<file path="src/rtl/pipe_pkg.sv">
// Shared definitions for CPU pipeline stage registers: default widths per stage pair,
// control-word field offsets and the skid-stage state encoding.
package pipe_pkg;

  localparam int unsigned CtrlWDefault = 82;
  localparam int unsigned DataWDefault = 80;

  // Per stage-pair widths; each boundary carries only what later stages still need
  localparam int unsigned IfIdCtrlW  = 82;
  localparam int unsigned IfIdDataW  = 80;
  localparam int unsigned IdExCtrlW  = 82;
  localparam int unsigned IdExDataW  = 80;
  localparam int unsigned ExMemCtrlW = 64;
  localparam int unsigned ExMemDataW = 64;
  localparam int unsigned MemWbCtrlW = 48;
  localparam int unsigned MemWbDataW = 32;

  // Control-word field offsets (bit positions from LSB)
  localparam int unsigned CtrlEretBit    = 0;
  localparam int unsigned CtrlIntBit     = 1;
  localparam int unsigned CtrlSyscallBit = 2;
  localparam int unsigned CtrlBreakBit   = 3;
  localparam int unsigned CtrlRiBit      = 4;
  localparam int unsigned CtrlAdelBit    = 5;
  localparam int unsigned CtrlRegWeBit   = 6;
  localparam int unsigned CtrlDestLsb    = 7;
  localparam int unsigned CtrlDestW      = 5;
  localparam int unsigned CtrlPcLsb      = 12;
  localparam int unsigned CtrlPcW        = 32;

  typedef enum logic [1:0] {
    StEmpty = 2'b00,
    StOne   = 2'b01,
    StFull  = 2'b11
  } stage_st_e;

endpackage

</file>
<file path="src/rtl/pipe_stage_skid_if.sv">
// Valid/allow handshake bundle carrying a control word and a data word between stages.
interface pipe_stage_skid_if
  import pipe_pkg::*;
#(
  parameter int unsigned CTRL_W = CtrlWDefault,
  parameter int unsigned DATA_W = DataWDefault
);

  logic              valid;
  logic              allow;
  logic [CTRL_W-1:0] ctrl;
  logic [DATA_W-1:0] data;

  modport master (output valid, output ctrl, output data, input allow);
  modport slave  (input valid, input ctrl, input data, output allow);

endinterface

</file>
<file path="src/rtl/pipe_slot.sv">
// One pipeline slot: a valid bit plus payload, with load/clear enables and async reset.
module pipe_slot
  import pipe_pkg::*;
#(
  parameter int unsigned W       = CtrlWDefault + DataWDefault,
  parameter bit          RST_CLR = 1'b1
) (
  input  logic         clk,
  input  logic         resetn,
  input  logic         clr_i,
  input  logic         we_i,
  input  logic         valid_i,
  input  logic         ld_i,
  input  logic [W-1:0] pay_i,
  output logic         valid_o,
  output logic [W-1:0] pay_o
);

  logic         valid_d, valid_q;
  logic [W-1:0] pay_d, pay_q;

  // Clear wins over write so a flush always empties the slot
  always_comb begin
    valid_d = valid_q;
    if (clr_i) begin
      valid_d = 1'b0;
    end else if (we_i) begin
      valid_d = valid_i;
    end
  end

  assign pay_d = ld_i ? pay_i : pay_q;

  always_ff @(posedge clk or negedge resetn) begin
    if (!resetn) valid_q <= 1'b0;
    else         valid_q <= valid_d;
  end

  generate
    if (RST_CLR) begin : g_pay_rst
      always_ff @(posedge clk or negedge resetn) begin
        if (!resetn) pay_q <= '0;
        else         pay_q <= pay_d;
      end
    end else begin : g_pay_norst
      always_ff @(posedge clk) begin
        pay_q <= pay_d;
      end
    end
  endgenerate

  assign valid_o = valid_q;
  assign pay_o   = pay_q;

endmodule

</file>
<file path="src/rtl/pipe_stage_skid.sv">
// Pipeline stage register with valid/allow handshake and synchronous flush.
// Define PIPE_SKID_EN to add a second (skid) slot so up_allow comes straight from a flop.
module pipe_stage_skid
  import pipe_pkg::*;
#(
  parameter int unsigned CTRL_W  = CtrlWDefault,
  parameter int unsigned DATA_W  = DataWDefault,
  parameter bit          RST_CLR = 1'b1
) (
  input  logic       clk,
  input  logic       resetn,
  input  logic       flush,
  pipe_stage_skid_if.slave  up,
  pipe_stage_skid_if.master dn,
  output logic [1:0] occ
);

  localparam int unsigned PayW = CTRL_W + DATA_W;

  logic [PayW-1:0] up_pay, q_pay, q_pay_in;
  logic            q_valid, q_we, q_vld_d, q_ld;
  logic            up_allow, up_fire;

  assign up_pay   = {up.ctrl, up.data};
  assign up.allow = up_allow;
  assign up_fire  = up.valid & up_allow;

  assign dn.valid = q_valid;
  assign dn.ctrl  = q_pay[PayW-1:DATA_W];
  assign dn.data  = q_pay[DATA_W-1:0];

  pipe_slot #(
    .W       (PayW),
    .RST_CLR (RST_CLR)
  ) u_slot_q (
    .clk     (clk),
    .resetn  (resetn),
    .clr_i   (flush),
    .we_i    (q_we),
    .valid_i (q_vld_d),
    .ld_i    (q_ld),
    .pay_i   (q_pay_in),
    .valid_o (q_valid),
    .pay_o   (q_pay)
  );

`ifdef PIPE_SKID_EN
  logic            s_valid, s_we, s_vld_d, s_ld;
  logic [PayW-1:0] s_pay;
  logic            dn_fire;
  stage_st_e       st;

  pipe_slot #(
    .W       (PayW),
    .RST_CLR (RST_CLR)
  ) u_slot_s (
    .clk     (clk),
    .resetn  (resetn),
    .clr_i   (flush),
    .we_i    (s_we),
    .valid_i (s_vld_d),
    .ld_i    (s_ld),
    .pay_i   (up_pay),
    .valid_o (s_valid),
    .pay_o   (s_pay)
  );

  assign up_allow = ~s_valid;
  assign dn_fire  = q_valid & dn.allow;
  assign occ      = {1'b0, q_valid} + {1'b0, s_valid};

  // The slot valid bits are the state register; S is never valid without Q
  always_comb begin
    st       = q_valid ? (s_valid ? StFull : StOne) : StEmpty;
    q_we     = 1'b0;
    q_vld_d  = 1'b0;
    q_ld     = 1'b0;
    q_pay_in = up_pay;
    s_we     = 1'b0;
    s_vld_d  = 1'b0;
    s_ld     = 1'b0;
    unique case (st)
      StEmpty: begin
        if (up_fire) begin
          q_we    = 1'b1;
          q_vld_d = 1'b1;
          q_ld    = 1'b1;
        end
      end
      StOne: begin
        if (up_fire && dn_fire) begin
          q_ld = 1'b1;
        end else if (up_fire) begin
          s_we    = 1'b1;
          s_vld_d = 1'b1;
          s_ld    = 1'b1;
        end else if (dn_fire) begin
          q_we    = 1'b1;
          q_vld_d = 1'b0;
        end
      end
      StFull: begin
        if (dn.allow) begin
          q_ld     = 1'b1;
          q_pay_in = s_pay;
          s_we     = 1'b1;
          s_vld_d  = 1'b0;
        end
      end
      default: ;
    endcase
    // Flush kills valids in the slots; payload flops keep their contents
    if (flush) begin
      q_ld = 1'b0;
      s_ld = 1'b0;
    end
  end
`else
  assign up_allow = ~q_valid | dn.allow;
  assign occ      = {1'b0, q_valid};

  always_comb begin
    q_we     = up_allow;
    q_vld_d  = up.valid;
    q_ld     = up_fire & ~flush;
    q_pay_in = up_pay;
  end
`endif

endmodule

</file>
<file path="src/flat_wrapper.sv">
// flat-port wrapper written by rule: the top's interface ports become plain ports
module pipe_stage_skid_flat import pipe_pkg::*;
#(
  parameter int unsigned CTRL_W  = CtrlWDefault,
  parameter int unsigned DATA_W  = DataWDefault,
  parameter bit          RST_CLR = 1'b1
)
  (clk, resetn, flush, occ, up_valid, up_ctrl, up_data, up_allow, dn_valid, dn_ctrl, dn_data, dn_allow);
  pipe_stage_skid_if #(.CTRL_W(CTRL_W), .DATA_W(DATA_W)) up_i ();
  pipe_stage_skid_if #(.CTRL_W(CTRL_W), .DATA_W(DATA_W)) dn_i ();
  input  logic clk;
  input  logic resetn;
  input  logic flush;
  output logic [1:0] occ;
  input wire logic [$bits(up_i.valid)-1:0] up_valid;
  input wire logic [$bits(up_i.ctrl)-1:0] up_ctrl;
  input wire logic [$bits(up_i.data)-1:0] up_data;
  output wire logic [$bits(up_i.allow)-1:0] up_allow;
  output wire logic [$bits(dn_i.valid)-1:0] dn_valid;
  output wire logic [$bits(dn_i.ctrl)-1:0] dn_ctrl;
  output wire logic [$bits(dn_i.data)-1:0] dn_data;
  input wire logic [$bits(dn_i.allow)-1:0] dn_allow;
  assign up_i.valid = up_valid;
  assign up_i.ctrl = up_ctrl;
  assign up_i.data = up_data;
  assign up_allow = up_i.allow;
  assign dn_valid = dn_i.valid;
  assign dn_ctrl = dn_i.ctrl;
  assign dn_data = dn_i.data;
  assign dn_i.allow = dn_allow;
  pipe_stage_skid #(.CTRL_W(CTRL_W), .DATA_W(DATA_W), .RST_CLR(RST_CLR)) u_core (.clk(clk), .resetn(resetn), .flush(flush), .up(up_i), .dn(dn_i), .occ(occ));
endmodule
</file>
<file path="config.mk">
export PLATFORM = ihp-sg13g2
export DESIGN_NAME = pipe_stage_skid_flat
export DESIGN_NICKNAME = d
export VERILOG_FILES = /design/src/rtl/pipe_pkg.sv /design/src/rtl/pipe_stage_skid_if.sv /design/src/rtl/pipe_slot.sv /design/src/rtl/pipe_stage_skid.sv /design/src/flat_wrapper.sv
export SDC_FILE = /design/constraint.sdc
export NUM_CORES = 1
export LEC_CHECK = 0
export BUFFER_PORTS_ARGS = -buffer_cell sg13g2_buf_2
export CAP_MARGIN = 40
export CORE_MARGIN = 25
export CORE_UTILIZATION = 47
export CTS_CLUSTER_DIAMETER = 30
export CTS_CLUSTER_SIZE = 6
export DETAILED_ROUTE_END_ITERATION = 16
export GPL_ROUTABILITY_DRIVEN = 0
export HOLD_SLACK_MARGIN = 0.1
export PLACE_DENSITY = 0.9
export SLEW_MARGIN = 20
export SYNTH_ARGS = -nofsm -noshare
export SYNTH_HDL_FRONTEND = slang
export SYNTH_SLANG_ARGS = --single-unit
</file>
<file path="constraint.sdc">
create_clock -name clk -period 0.9 [get_ports clk]
set_input_delay 0.09 -clock clk [delete_from_list [all_inputs] [get_ports clk]]
set_output_delay 0.09 -clock clk [all_outputs]
set_load 0.005 [all_outputs]
</file>
* Word level (Yosys, flattened, before mapping)
Index checks and enable logic that the tools add are counted.
Storage, ports and cells: logic and storage cells 10, memories 0, bits of input ports 167, latch bits 0, output and inout port bits 166, bits in registers 163, memory bits (writable) 0, bits in read-only memories 0
Cells by class: shift-type cells 0, reduce and logical (&&, ||, !) cells 1, mux-type cells 2, $mul 0, order comparisons 0, eq/ne operators 0, add/sub/neg operators 0, bitwise logic cells 5, div/mod/pow operators 0
Operators with widths (count):
- $and 1x1->1 | 2
- $mux 1 | 2
- $not 1->1 | 2
- $reduce_bool 2->1 | 1
- $or 1x1->1 | 1

* Logic depth before layout (Yosys ltp)
Gate-level depths: netlist of run 1.
depth after elaboration 4, depth in mapped cells 6

* Modules after synthesis
Synthesis of run 1 repeated with hierarchy kept, for this count alone.
Unflattened totals: cells, all modules 352, area total of the unflattened synthesis 11552.3 um^2
By module, submodules not included:
- pipe_slot | instances 1, cells an instance 346, area each 11497.9 um^2
- pipe_stage_skid | instances 1, cells an instance 6, area each 54.4 um^2

* Least setup slack after synthesis of run 1
Ideal clock, no wire load.
kind register to register, start point register u_core.u_slot_q.valid_q (netlist: u_core.u_slot_q.valid_o), end point register u_core.u_slot_q.pay_q[100] (netlist: u_core.u_slot_q.pay_o[100]), cell stages (with the launch flop) 7, data arrival time 0.725 ns, path slack 0.053 ns, setup time 0.122 ns, cell sequence dfrbpq_1 -> nand2b_2 -> and2_1 -> buf_8 -> buf_16 -> buf_16 -> mux2_1
On the way: longest elaborated chain between the ends 4
Ends and longest elaborated chain:
- start, declared | line pipe_slot.sv:19 | logic valid_d, valid_q;
- start signal, assigned | line pipe_slot.sv:36 | else valid_q <= valid_d;
- $not 1->1 | line pipe_stage_skid.sv:119 | assign up_allow = ~q_valid | dn.allow;
- $or 1x1->1 | line pipe_stage_skid.sv:119
- net up_allow | line flat_wrapper.sv:18 | output wire logic [$bits(up_i.allow)-1:0] up_allow;
- $and 1x1->1 | line pipe_stage_skid.sv:26 | assign up_fire = up.valid & up_allow;
- $and 1x1->1 | line pipe_stage_skid.sv:125 | q_ld = up_fire & ~flush;
- end signal, assigned | line pipe_slot.sv:43 | else pay_q <= pay_d;
- end, declared | line pipe_slot.sv:20 | logic [W-1:0] pay_d, pay_q;
The timed path passes the listed nets, and every way through them passes these cells. A chain may end at the register's enable or synchronous reset.

* Final worst setup path of run 1
start point register u_core.u_slot_q.valid_q (netlist: u_core.u_slot_q.valid_o), end point register u_core.u_slot_q.pay_q[140] (netlist: u_core.u_slot_q.pay_o[140])
On the way: longest elaborated chain between the ends 4
Ends and longest elaborated chain (line):
- $not 1->1 | pipe_stage_skid.sv:119
- $or 1x1->1 | pipe_stage_skid.sv:119
- $and 1x1->1 | pipe_stage_skid.sv:26
- $and 1x1->1 | pipe_stage_skid.sv:125
No other way between the ends.

==> results.yml, run 1 <==
power:
  p_sw_share_pct: 18.7
  peakVddDrop_v: 0.0124
  post-layout-total-power_w: 0.0229
  p_leak_nw: 548
  power.density_mw_per_mm2: 1140
  pwr-share-seq_pct: 51.3
  clkPwrFrac_pct: 34.0
  internal_power_w: 0.0186
  power.combinational.fraction_pct: 14.7
  switching_power_w: 0.00428
placed_design:
  dpl_cell_area_mm2: 0.0152
  dp_cells: 731
  dpl.hpwl_um: 26400
  io_buffer_count: 331
floorplanning:
  ios: 333
  row_count: 41
  dieArea_mm2: 0.0427
  die_h_um: 207
  die_x_um: 207
  core-area_mm2: 0.0242
  tap_cells: 0
  initial_core_util_pct: 47.7
finish:
  nets: 1121
  nFillCells: 627
  area_growth_pct: 73.1
  stdcell_area_mm2: 0.0200
  drive_gt1_share_pct: 46.2
  antenna_cells: 0
  final_cells: 955
grt:
  antenna_found_initial: 0
  grt_max_degree: 17
  grt_pass1_wl_um: 55700
  grt_usage_pct: 12.3
  gr-total-overflow: 0
  grt_pass1_vias: 6046
status:
  violations: "max-fanout violations, negative setup slack"
  outcome: "complete, but fails checks"
worst_setup_path:
  worstSetupPathType: "flop to flop"
  cp-start-kind: "flop"
  rr_startpoint: "u_core.u_slot_q.valid_o"
  worstPathMaxFanout: 8
  cp-end-kind: "flop"
  cp.required_ns: 1.14
  worst_ep_arrival_time_ns: 1.18
  cp-startpoint: "u_core.u_slot_q.valid_o"
cts:
  cts.clk_slew.worst_paths_ns: 0.03
  numCtsBuffers: 49
  clock_latency_ns: 0.37
  cts_buffer_depth: 3
  cts_sinks: 163
  root_buffer: "buf_8"
  cts_tree: "done"
  h-tree-depth: 5
synth:
  synthXorXnorAreaFrac_pct: 0
  synth.top_cell.area_share_pct: 69.2
  ys_ff_latch: 163
  netlist_area_mm2: 0.0115
  synthCells: 351
  yosysUniqueCellTypes: 12
  syn-num-nets: 518
  yosys-top-cells-area: "dfrbpq_1 69%, mux2_1 25%, buf_16 3.5%"
  synthMuxAreaShare_pct: 25.5
  synth_compound_area_share_pct: 0.0786
  yosysMostFrequentCell: "dfrbpq_1"
  yosysSeqAreaShare_pct: 69.2
  synth_top_area_cell: "dfrbpq_1"
  synth_comb_area_leader: "multiplexers"
  ys_warn_count: 1
  synth_ff_type: "dfrbpq_1"
  syn_area_per_cell_um2: 32.9
  yosys.area_share.simple_pct: 0.283
  ys_top_cells_by_count: "163 x dfrbpq_1, 162 x mux2_1, 9 x buf_16, 8 x buf_4, 2 x buf_1"
sta:
  skew_ns: 0.00796
  finalMaxSlewViolations: 0
  rsz0062_at_grt: "true"
  period_minus_slack_ns: 0.941
  setup_violations: 67
  slew_headroom_pct: 90.8
  fanout_violations: 1
  setup_ws_ns: -0.0406
  worst_pin_slew_ns: 0.230
  hold_viol_final: 0
  fmax_mhz: 1060
  fin_crit_sh_pct: 105
min_path:
  min_path_type: "primary input to flop"
  min_from: "dn_allow"
routing:
  routed.top_layer: "Metal4"
  ant_nets: 0
  first_pass_iters: 4
  wl_metal3_um: 16400
  vias: 5782
  drt_first_iter_violations: 467
  routed_wl_um: 41700
  viasPerCell: 6.05
  wl_metal2_um: 23200
  drc: 0
  metal4_length_um: 2190
  wl_per_cell_um: 43.7
flow_run:
  maxCapViolCount: 0
[power groups by stage]
stage               Sequential [W]  Clock (W)  Combinational (W)
floorplan                   0.0116          0           0.000913
global placement            0.0116          0            0.00252
detailed placement          0.0117          0            0.00262
CTS                         0.0116    0.00768            0.00312
global route                0.0118    0.00813            0.00353
finish                      0.0117    0.00778            0.00337
[worst max-delay path, cell delays in order (launching register included)]
cell	delay, ns
dfrbpq_2	0.18
nand2b_2	0.04
and2_2	0.14
buf_8	0.11
buf_16	0.09
buf_16	0.07
mux2_1	0.17
[routing by layer]
layer,vias to the layer above,track usage (%)
Metal3,224,17.2
Metal5,-,0
Metal4,0,1.22
Metal1,2604,-
Metal2,2954,32.8
[layout by cell type (no fill, tap or decap)]
master,n
dfrbpq_2,1
dfrbpq_1,162
nor2b_1,1
buf_1,18
tielo,1
buf_16,34
buf_2,336
mux2_1,162
buf_4,4
inv_1,4
dlygate4sd3_1,165
a21oi_1,1
nand2b_2,1
and2_2,1
buf_8,64
[state kept, by name, summed over array words and instances (netlist names)]
| name | cells |
|---|---|
| u_core.u_slot_q.valid_o | 1 |
| u_core.u_slot_q.pay_o | 162 |
[cell type report]
cell class	count	area (um2)	share of cell area [%]
sequential	163	7990	40.0
inverter	1	5.44	0.0272
clock inverter	3	16.3	0.0817
timing repair buffer	572	7480	37.4
clock buffer	49	1500	7.53
tie	1	7.26	0.0363
multi-input combinational	166	2980	14.9
[path summary, 6_finish.rpt]
kind,to,slack (ns),cells after the start
hold / removal,u_core.u_slot_q.valid_o,0.07,4
setup / recovery,u_core.u_slot_q.pay_o[140],-0.04,6
min in group asynchronous,u_core.u_slot_q.pay_o[100],0.36,2
max in group asynchronous,u_core.u_slot_q.pay_o[99],0.14,4
hold reg to reg,u_core.u_slot_q.pay_o[156],0.31,1
setup reg to reg,u_core.u_slot_q.pay_o[140],-0.04,6
[cell families after synthesis]
kind of cell	count (synthesis)
other cells	1
mux	162
buf+inv	21
flops	163
compound gates	1
simple gates	3
[stage by stage]
| stage | util (%) | setup TNS (ns) | hold WS (ns) | setup slack, ns |
|---|---|---|---|---|
| finish | 82.6 | -0.760 | 0.0651 | -0.0406 |
| global route | 82.6 | -6.58 | 0.0635 | -0.0840 |
| CTS | 80.7 | -0.562 | -0.0739 | -0.0299 |
| detailed placement | 62.7 | -10.22 | 0.279 | -0.131 |
| global placement | 62.7 | -6.58 | 0.278 | -0.0946 |
| floorplan | - | 0 | 0.143 | 0.0530 |
[what timing repair did]
action	CTS	global route
cloned	0	0
hold buffers	158	7
hold endpoints to repair	169	12
setup endpoints to repair	128	150
gates resized for setup	23	19
setup buffers	3	5
(Power assumes the default switching activity.)
==> run 2, diff against run 1 <==
--- a/config.mk
+++ b/config.mk
@@ -8,13 +8,13 @@
 export BUFFER_PORTS_ARGS = -buffer_cell sg13g2_buf_2
 export CAP_MARGIN = 40
 export CORE_MARGIN = 25
-export CORE_UTILIZATION = 47
+export CORE_UTILIZATION = 51
 export CTS_CLUSTER_DIAMETER = 30
 export CTS_CLUSTER_SIZE = 6
 export DETAILED_ROUTE_END_ITERATION = 16
 export GPL_ROUTABILITY_DRIVEN = 0
 export HOLD_SLACK_MARGIN = 0.1
-export PLACE_DENSITY = 0.9
+export PLACE_DENSITY = 0.95
 export SLEW_MARGIN = 20
 export SYNTH_ARGS = -nofsm -noshare
 export SYNTH_HDL_FRONTEND = slang
==> constraint.sdc (replaced) <==
create_clock -name clk -period 1.1 [get_ports clk]
set_input_delay 0.11 -clock clk [delete_from_list [all_inputs] [get_ports clk]]
set_output_delay 0.11 -clock clk [all_outputs]
set_load 0.005 [all_outputs]
==> run 2 against run 1 <==
  * Largest cell class unchanged
  * Cell area fell by 5.2%
  * Largest power group unchanged
  * Register-to-register slack improved by 0.10 ns
  * Via count is 2.5% higher
  * The run ends with max-fanout violations unresolved
  * Critical path type is now primary input to flop
  * Sequential share of layout area up 2.2 points
  * Total power shrank 18%
  * Clock power shrank 17%
  * Hold slack gained 0.051 ns
==> results.yml, run 2 (synthesis gave the netlist of run 1 again) <==
status:
  outcome: "complete, but fails checks"
  violations: "max-fanout violations"
finish:
  nFillCells: 562
  antenna_cells: 0
  nets: 1103
  largest_reg_flops: 162
  layout_common_cells: "340 x buf_2, 164 x dlygate4sd3_1, 163 x dfrbpq_1"
  area_growth_pct: 64.2
  mostFrequentLayoutCell: "buf_2"
  drive_gt1_share_pct: 44.1
floorplanning:
  core-area_mm2: 0.0221
  die_h_um: 200
  dieArea_mm2: 0.0402
  row_count: 39
  ios: 333
  die_x_um: 200
  initial_core_util_pct: 52.3
  tap_cells: 0
sta:
  hold_viol_final: 0
  finalMaxSlewViolations: 0
  setup_violations: 0
  holdWs_ns: 0.116
  fmax_mhz: 929
  worst_pin_slew_ns: 0.313
  finalSetupTns_ns: 0
  fin_crit_sh_pct: 97.8
  slew_headroom_pct: 87.5
  fanout_violations: 1
  period_minus_slack_ns: 1.08
  skew_ns: 0.00595
cts:
  cts.clk_slew.worst_paths_ns: 0.03
  root_buffer: "buf_8"
  cts_sinks: 163
  numCtsBuffers: 49
  postCtsSetupRepairBufs: 0
  cts_buffer_depth: 3
  h-tree-depth: 5
  clock_latency_ns: 0.37
  cts_tree: "done"
grt:
  grt_pass1_wl_um: 56500
  antenna_found_initial: 0
  grt_max_degree: 17
  gr-total-overflow: 0
  grt_usage_pct: 13.4
  grt_pass1_vias: 6014
worst_setup_path:
  reg2reg_slack_ns: 0.06
  cpPeakStageDelay_ns: 0.38
  reg2reg_depth: 6
  slowest_stage: "dlygate4sd3_1"
  worst_ep_arrival_time_ns: 1.32
  cp-start-kind: "primary input"
  cp.required_ns: 1.35
  worstPathMaxFanout: 7
  cp-end-kind: "flop"
  worstSetupPathType: "primary input to flop"
  rr_startpoint: "u_core.u_slot_q.valid_o"
  reg2reg_to: "u_core.u_slot_q.pay_o[76]"
  path_cells: "dlygate4sd3_1 -> buf_2 -> nor2b_1 -> and2_2 -> buf_8 -> buf_8 -> buf_2 -> mux2_1"
min_path:
  min_path_type: "primary input to asynchronous set/reset pin"
routing:
  viasPerCell: 6.32
  drt_first_iter_violations: 596
  wl_per_cell_um: 47.6
  vias: 5926
  ant_nets: 0
  first_pass_iters: 5
  drc: 0
  routed_wl_um: 44600
flow_run:
  maxCapViolCount: 0
power:
  power.density_mw_per_mm2: 987
  p_leak_nw: 445
  peakVddDrop_v: 0.00747
placed_design:
  io_buffer_count: 331
  dpl.hpwl_um: 26300
[run 2: cell count changes in the layout (fill, tap and decap cells not counted)]
cell           delta
buf_8            -13
dfrbpq_2          -1
dlygate4sd3_1     -1
buf_2             +4
buf_16           -18
buf_1            +10
dfrbpq_1          +1
[run 2: worst max path at each step]
stage	startpoint	slack, ns	cells past startpoint	to
2_1_floorplan	u_core.u_slot_q.valid_o	0.25	6	u_core.u_slot_q.pay_o[100]
3_3_place_gp	up_valid	0.0005	6	u_core.u_slot_q.pay_o[143]
3_5_place_dp	up_valid	-0.03	7	u_core.u_slot_q.pay_o[100]
4_1_cts	u_core.u_slot_q.valid_o	0.04	6	u_core.u_slot_q.pay_o[94]
5_1_grt	flush	-0.006	8	u_core.u_slot_q.pay_o[76]
6_report	flush	0.02	8	u_core.u_slot_q.pay_o[76]
[run 2: metal layers]
layer	global-route usage, %	routed length [um]	vias to the layer above
Metal5	0	0	-
Metal4	0.525	2640	0
Metal3	20.2	18500	329
Metal2	34.7	23500	3043
Metal1	-	-	2554
[run 2: timing repair]
item / CTS / global route
hold buffers: 155 / 9
pin swaps: 0 / 1
resized for setup: 1 / 9
endpoints found under the hold margin: 166 / 9
endpoints found under the setup margin: 1 / 31
[run 2: worst max-delay path: cells and delay by family]
family	cells	cell delay [ns]
and+or+nand+nor	2	0.19
muxes	1	0.21
buffers and inverters	5	0.80
[run 2: area by class of cell]
cell class | instances | area, um2 | share of cell area [%]
Sequential cell | 163 | 7990 | 42.1
Timing Repair Buffer | 554 | 6450 | 34.0
Multi-Input combinational cell | 166 | 2980 | 15.7
Clock buffer | 49 | 1500 | 7.94
Clock inverter | 3 | 16.3 | 0.0862
Tie cell | 1 | 7.26 | 0.0383
Inverter | 1 | 5.44 | 0.0287
[run 2: metrics by stage]
step,instances,instance area [um2],total power (W),utilization [%],worst slack [ns]
2_1_floorplan,351,11500,0.0102,-,0.253
3_3_place_gp,721,14700,0.0115,66.6,0.000546
3_5_place_dp,721,14700,0.0116,66.6,-0.0337
4_1_cts,928,18800,0.0182,84.9,0.0384
5_1_grt,937,18900,0.0191,85.8,-0.00585
6_report,937,18900,0.0187,85.8,0.0237
[run 2: power breakdown]
part / switching (W) / internal [W]
Clock: 0.00212 / 0.00432
Combinational: 0.00104 / 0.00158
Sequential: 0.000489 / 0.00915
==> run 3, diff against run 2 <==
--- a/config.mk
+++ b/config.mk
@@ -15,6 +15,7 @@
 export GPL_ROUTABILITY_DRIVEN = 0
 export HOLD_SLACK_MARGIN = 0.1
 export PLACE_DENSITY = 0.95
+export SETUP_SLACK_MARGIN = 0.4
 export SLEW_MARGIN = 20
 export SYNTH_ARGS = -nofsm -noshare
 export SYNTH_HDL_FRONTEND = slang
==> run 3 against run 2 <==
  * The run now fails in 5_1_grt
  * Synthesized cell count is the same
  * Area after synthesis unchanged
==> results.yml, run 3 <==
sta:
  worstEndpointType: "register data pin"
  crit_endpoint: "u_core.u_slot_q.pay_o[6]$_DFFE_PN0P_/D"
synth:
  yosysUniqueCellTypes: 12
  synth.top_cell.area_share_pct: 69.2
  synth_top_area_cell: "dfrbpq_1"
  synthCells: 351
  yosys-top-cells-area: "dfrbpq_1 69%, mux2_1 25%, buf_16 3.5%"
  netlist_area_mm2: 0.0115
  yosysMostFrequentCell: "dfrbpq_1"
  synth_ff_type: "dfrbpq_1"
  yosysSeqAreaShare_pct: 69.2
  ys_top_cells_by_count: "163 x dfrbpq_1, 162 x mux2_1, 9 x buf_16, 8 x buf_4, 2 x buf_1"
  ys_ff_latch: 163
  syn-num-nets: 518
  ys_warn_count: 1
  syn_area_per_cell_um2: 32.9
status:
  outcome: "aborted with a tool error"
  error: "[ERROR DPL-0038] Utilization greater than 100%, impossible to legalize"
  haltStage: "5_1_grt"
floorplanning:
  die_x_um: 200
  die_h_um: 200
  row_count: 39
  initial_core_util_pct: 52.3
  ios: 333
placed_design:
  io_buffer_count: 331
  dpl.hpwl_um: 25900
  dp_cells: 722
cts:
  h-tree-depth: 5
  numCtsBuffers: 49
  root_buffer: "buf_8"
  cts_sinks: 163
  cts_buffer_depth: 3
grt:
  grt_max_degree: 17
==> run 3: timing repair <==
item	4_1_cts
endpoints found under the hold margin	164
setup buffers	132
endpoints found under the setup margin	327
gates resized for setup	130
hold buffers	164
==> run 3: cells by family after synthesis <==
group / Yosys count / share of synthesized area (%)
buffers and inverters: 21 / 4.92
other: 1 / 0.0629
flip-flops: 163 / 69.2
AO/OA/AOI/OAI: 1 / 0.0786
multiplexers: 162 / 25.5
AND/OR/NAND/NOR: 3 / 0.283
==> run 3: per-stage QoR <==
step | cell area, um2 | worst slack (ns) | hold slack (ns) | TNS [ns]
floorplan | 11500 | 0.258 | 0.163 | 0
detailed placement | 14700 | -0.000230 | 0.234 | -0.000230
CTS | 20900 | 0.198 | -0.0228 | 0
global placement | 14700 | 0.0512 | 0.231 | 0
==> run 4, diff against run 3 <==
--- a/config.mk
+++ b/config.mk
@@ -8,14 +8,10 @@
 export BUFFER_PORTS_ARGS = -buffer_cell sg13g2_buf_2
 export CAP_MARGIN = 40
 export CORE_MARGIN = 25
-export CORE_UTILIZATION = 51
-export CTS_CLUSTER_DIAMETER = 30
-export CTS_CLUSTER_SIZE = 6
+export CORE_UTILIZATION = 40
 export DETAILED_ROUTE_END_ITERATION = 16
 export GPL_ROUTABILITY_DRIVEN = 0
-export HOLD_SLACK_MARGIN = 0.1
-export PLACE_DENSITY = 0.95
-export SETUP_SLACK_MARGIN = 0.4
+export PLACE_DENSITY_LB_ADDON = 0.15
 export SLEW_MARGIN = 20
 export SYNTH_ARGS = -nofsm -noshare
 export SYNTH_HDL_FRONTEND = slang
==> run 4 against run 3 <==
  * The flow now finishes, with violations (max-fanout violations)
==> results.yml, run 4 (synthesis gave the netlist of run 1 again) <==
cts:
  postCtsSetupRepairBufs: 0
  root_buffer: "buf_8"
  clock_latency_ns: 0.37
  h-tree-depth: 5
  cts_sinks: 163
  cts_tree: "done"
  cts.clk_slew.worst_paths_ns: 0.03
  cts_buffer_depth: 3
  numCtsBuffers: 49
grt:
  gr-total-overflow: 0
  grt_pass1_vias: 5775
  grt_usage_pct: 9.21
  grt_max_degree: 17
  grt_pass1_wl_um: 48100
  antenna_found_initial: 0
sta:
  finalSetupTns_ns: 0
  slew_headroom_pct: 90.2
  worst_pin_slew_ns: 0.245
  fanout_violations: 1
  rsz0062_at_grt: "false"
  finalMaxSlewViolations: 0
  fin_crit_sh_pct: 95.0
  setup_ws_ns: 0.0554
  fmax_mhz: 957
  setup_violations: 0
  hold_viol_final: 0
  skew_ns: 0.00503
  period_minus_slack_ns: 1.04
finish:
  drive_gt1_share_pct: 44.5
  layout_common_cells: "341 x buf_2, 164 x dlygate4sd3_1, 163 x dfrbpq_1"
  area_growth_pct: 65.6
  largest_reg_flops: 162
  nets: 1108
  antenna_cells: 0
  mostFrequentLayoutCell: "buf_2"
floorplanning:
  tap_cells: 0
  initial_core_util_pct: 41.1
  die_x_um: 220
  dieArea_mm2: 0.0483
  core-area_mm2: 0.0281
  die_h_um: 220
  row_count: 44
  ios: 333
routing:
  ant_nets: 0
  routed_wl_um: 34400
  drt_first_iter_violations: 193
  wl_per_cell_um: 36.5
  vias: 5032
  first_pass_iters: 4
  viasPerCell: 5.34
  drc: 0
flow_run:
  maxCapViolCount: 0
worst_setup_path:
  cpPeakStageDelay_ns: 0.36
  worstSetupPathType: "primary input to flop"
  cp.required_ns: 1.35
  slowest_stage: "dlygate4sd3_1"
  critPathTopFamily: "buffers and inverters"
  path_cells: "dlygate4sd3_1 -> buf_2 -> nor2b_1 -> and2_2 -> buf_8 -> buf_4 -> buf_2 -> mux2_1"
  worst_ep_arrival_time_ns: 1.29
  reg2reg_slack_ns: 0.07
  worstPathMaxFanout: 7
  cpMostUsedCell: "buf_2"
  cp-start-kind: "primary input"
  critPathBufInv: 5
  cp-end-kind: "flop"
power:
  peakVddDrop_v: 0.0109
  power.density_mw_per_mm2: 953
  p_leak_nw: 798
status:
  outcome: "complete, but fails checks"
  violations: "max-fanout violations"
min_path:
  min_path_type: "primary input to asynchronous set/reset pin"
placed_design:
  dpl.hpwl_um: 24900
  pre_cts_ws_ns: 0.0258
  io_buffer_count: 331
==> run 4: final cells by class <==
type / instances / area [um2]
clock buffer: 49 / 1500
clock inverter: 3 / 16.3
fill: 1117 / 8990
inverter: 1 / 5.44
multi-input combinational: 166 / 2980
sequential: 163 / 7990
tie: 1 / 7.26
timing repair buffer: 559 / 6610
==> run 4: repair_timing <==
| action | CTS | global route |
|---|---|---|
| setup endpoints to repair | 0 | 3 |
| hold buffers | 156 | 8 |
| gates resized for setup | 0 | 1 |
| hold endpoints to repair | 163 | 8 |
==> run 4: per-layer routing <==
layer,wire [um],global-route usage [%],vias to the layer above
Metal1,-,-,2566
Metal3,16100,15.3,51
Metal4,397,0.0730,0
Metal2,17900,22.2,2415
Metal5,0,0,-
==> run 4: where the power goes <==
group | total (W) | internal (W) | switching [W]
registers | 0.00951 | 0.00915 | 0.000358
clock network | 0.00623 | 0.00432 | 0.00192
logic | 0.00247 | 0.00160 | 0.000871
==> run 4: final timing paths <==
kind,startpoint,end,cells past startpoint
setup / recovery,flush,u_core.u_slot_q.pay_o[10],8
hold / removal,resetn,u_core.u_slot_q.pay_o[112],2
setup reg to reg,u_core.u_slot_q.valid_o,u_core.u_slot_q.pay_o[10],6
max in group asynchronous,resetn,u_core.u_slot_q.pay_o[131],3
hold reg to reg,u_core.u_slot_q.pay_o[88],u_core.u_slot_q.pay_o[88],1
min in group clk,up_valid,u_core.u_slot_q.pay_o[67],5
==> run 4: metrics by stage <==
step	hold WS [ns]	std cells	total power (W)	instance area [um2]	util [%]
2_1_floorplan	0.163	351	0.0102	11500	-
3_3_place_gp	0.234	726	0.0116	14900	53.0
3_5_place_dp	0.235	726	0.0116	14900	53.0
4_1_cts	-0.0676	934	0.0182	19000	67.5
5_1_grt	0.103	942	0.0188	19100	68.0
6_report	0.0957	942	0.0182	19100	68.0
==> run 4: worst reg2reg max path, delay by kind of cell, from the launching register on <==
family,cells,stage delay (ns)
buffers and inverters,3,0.35
muxes,1,0.18
DFF,1,0.19
and+or+nand+nor,2,0.19
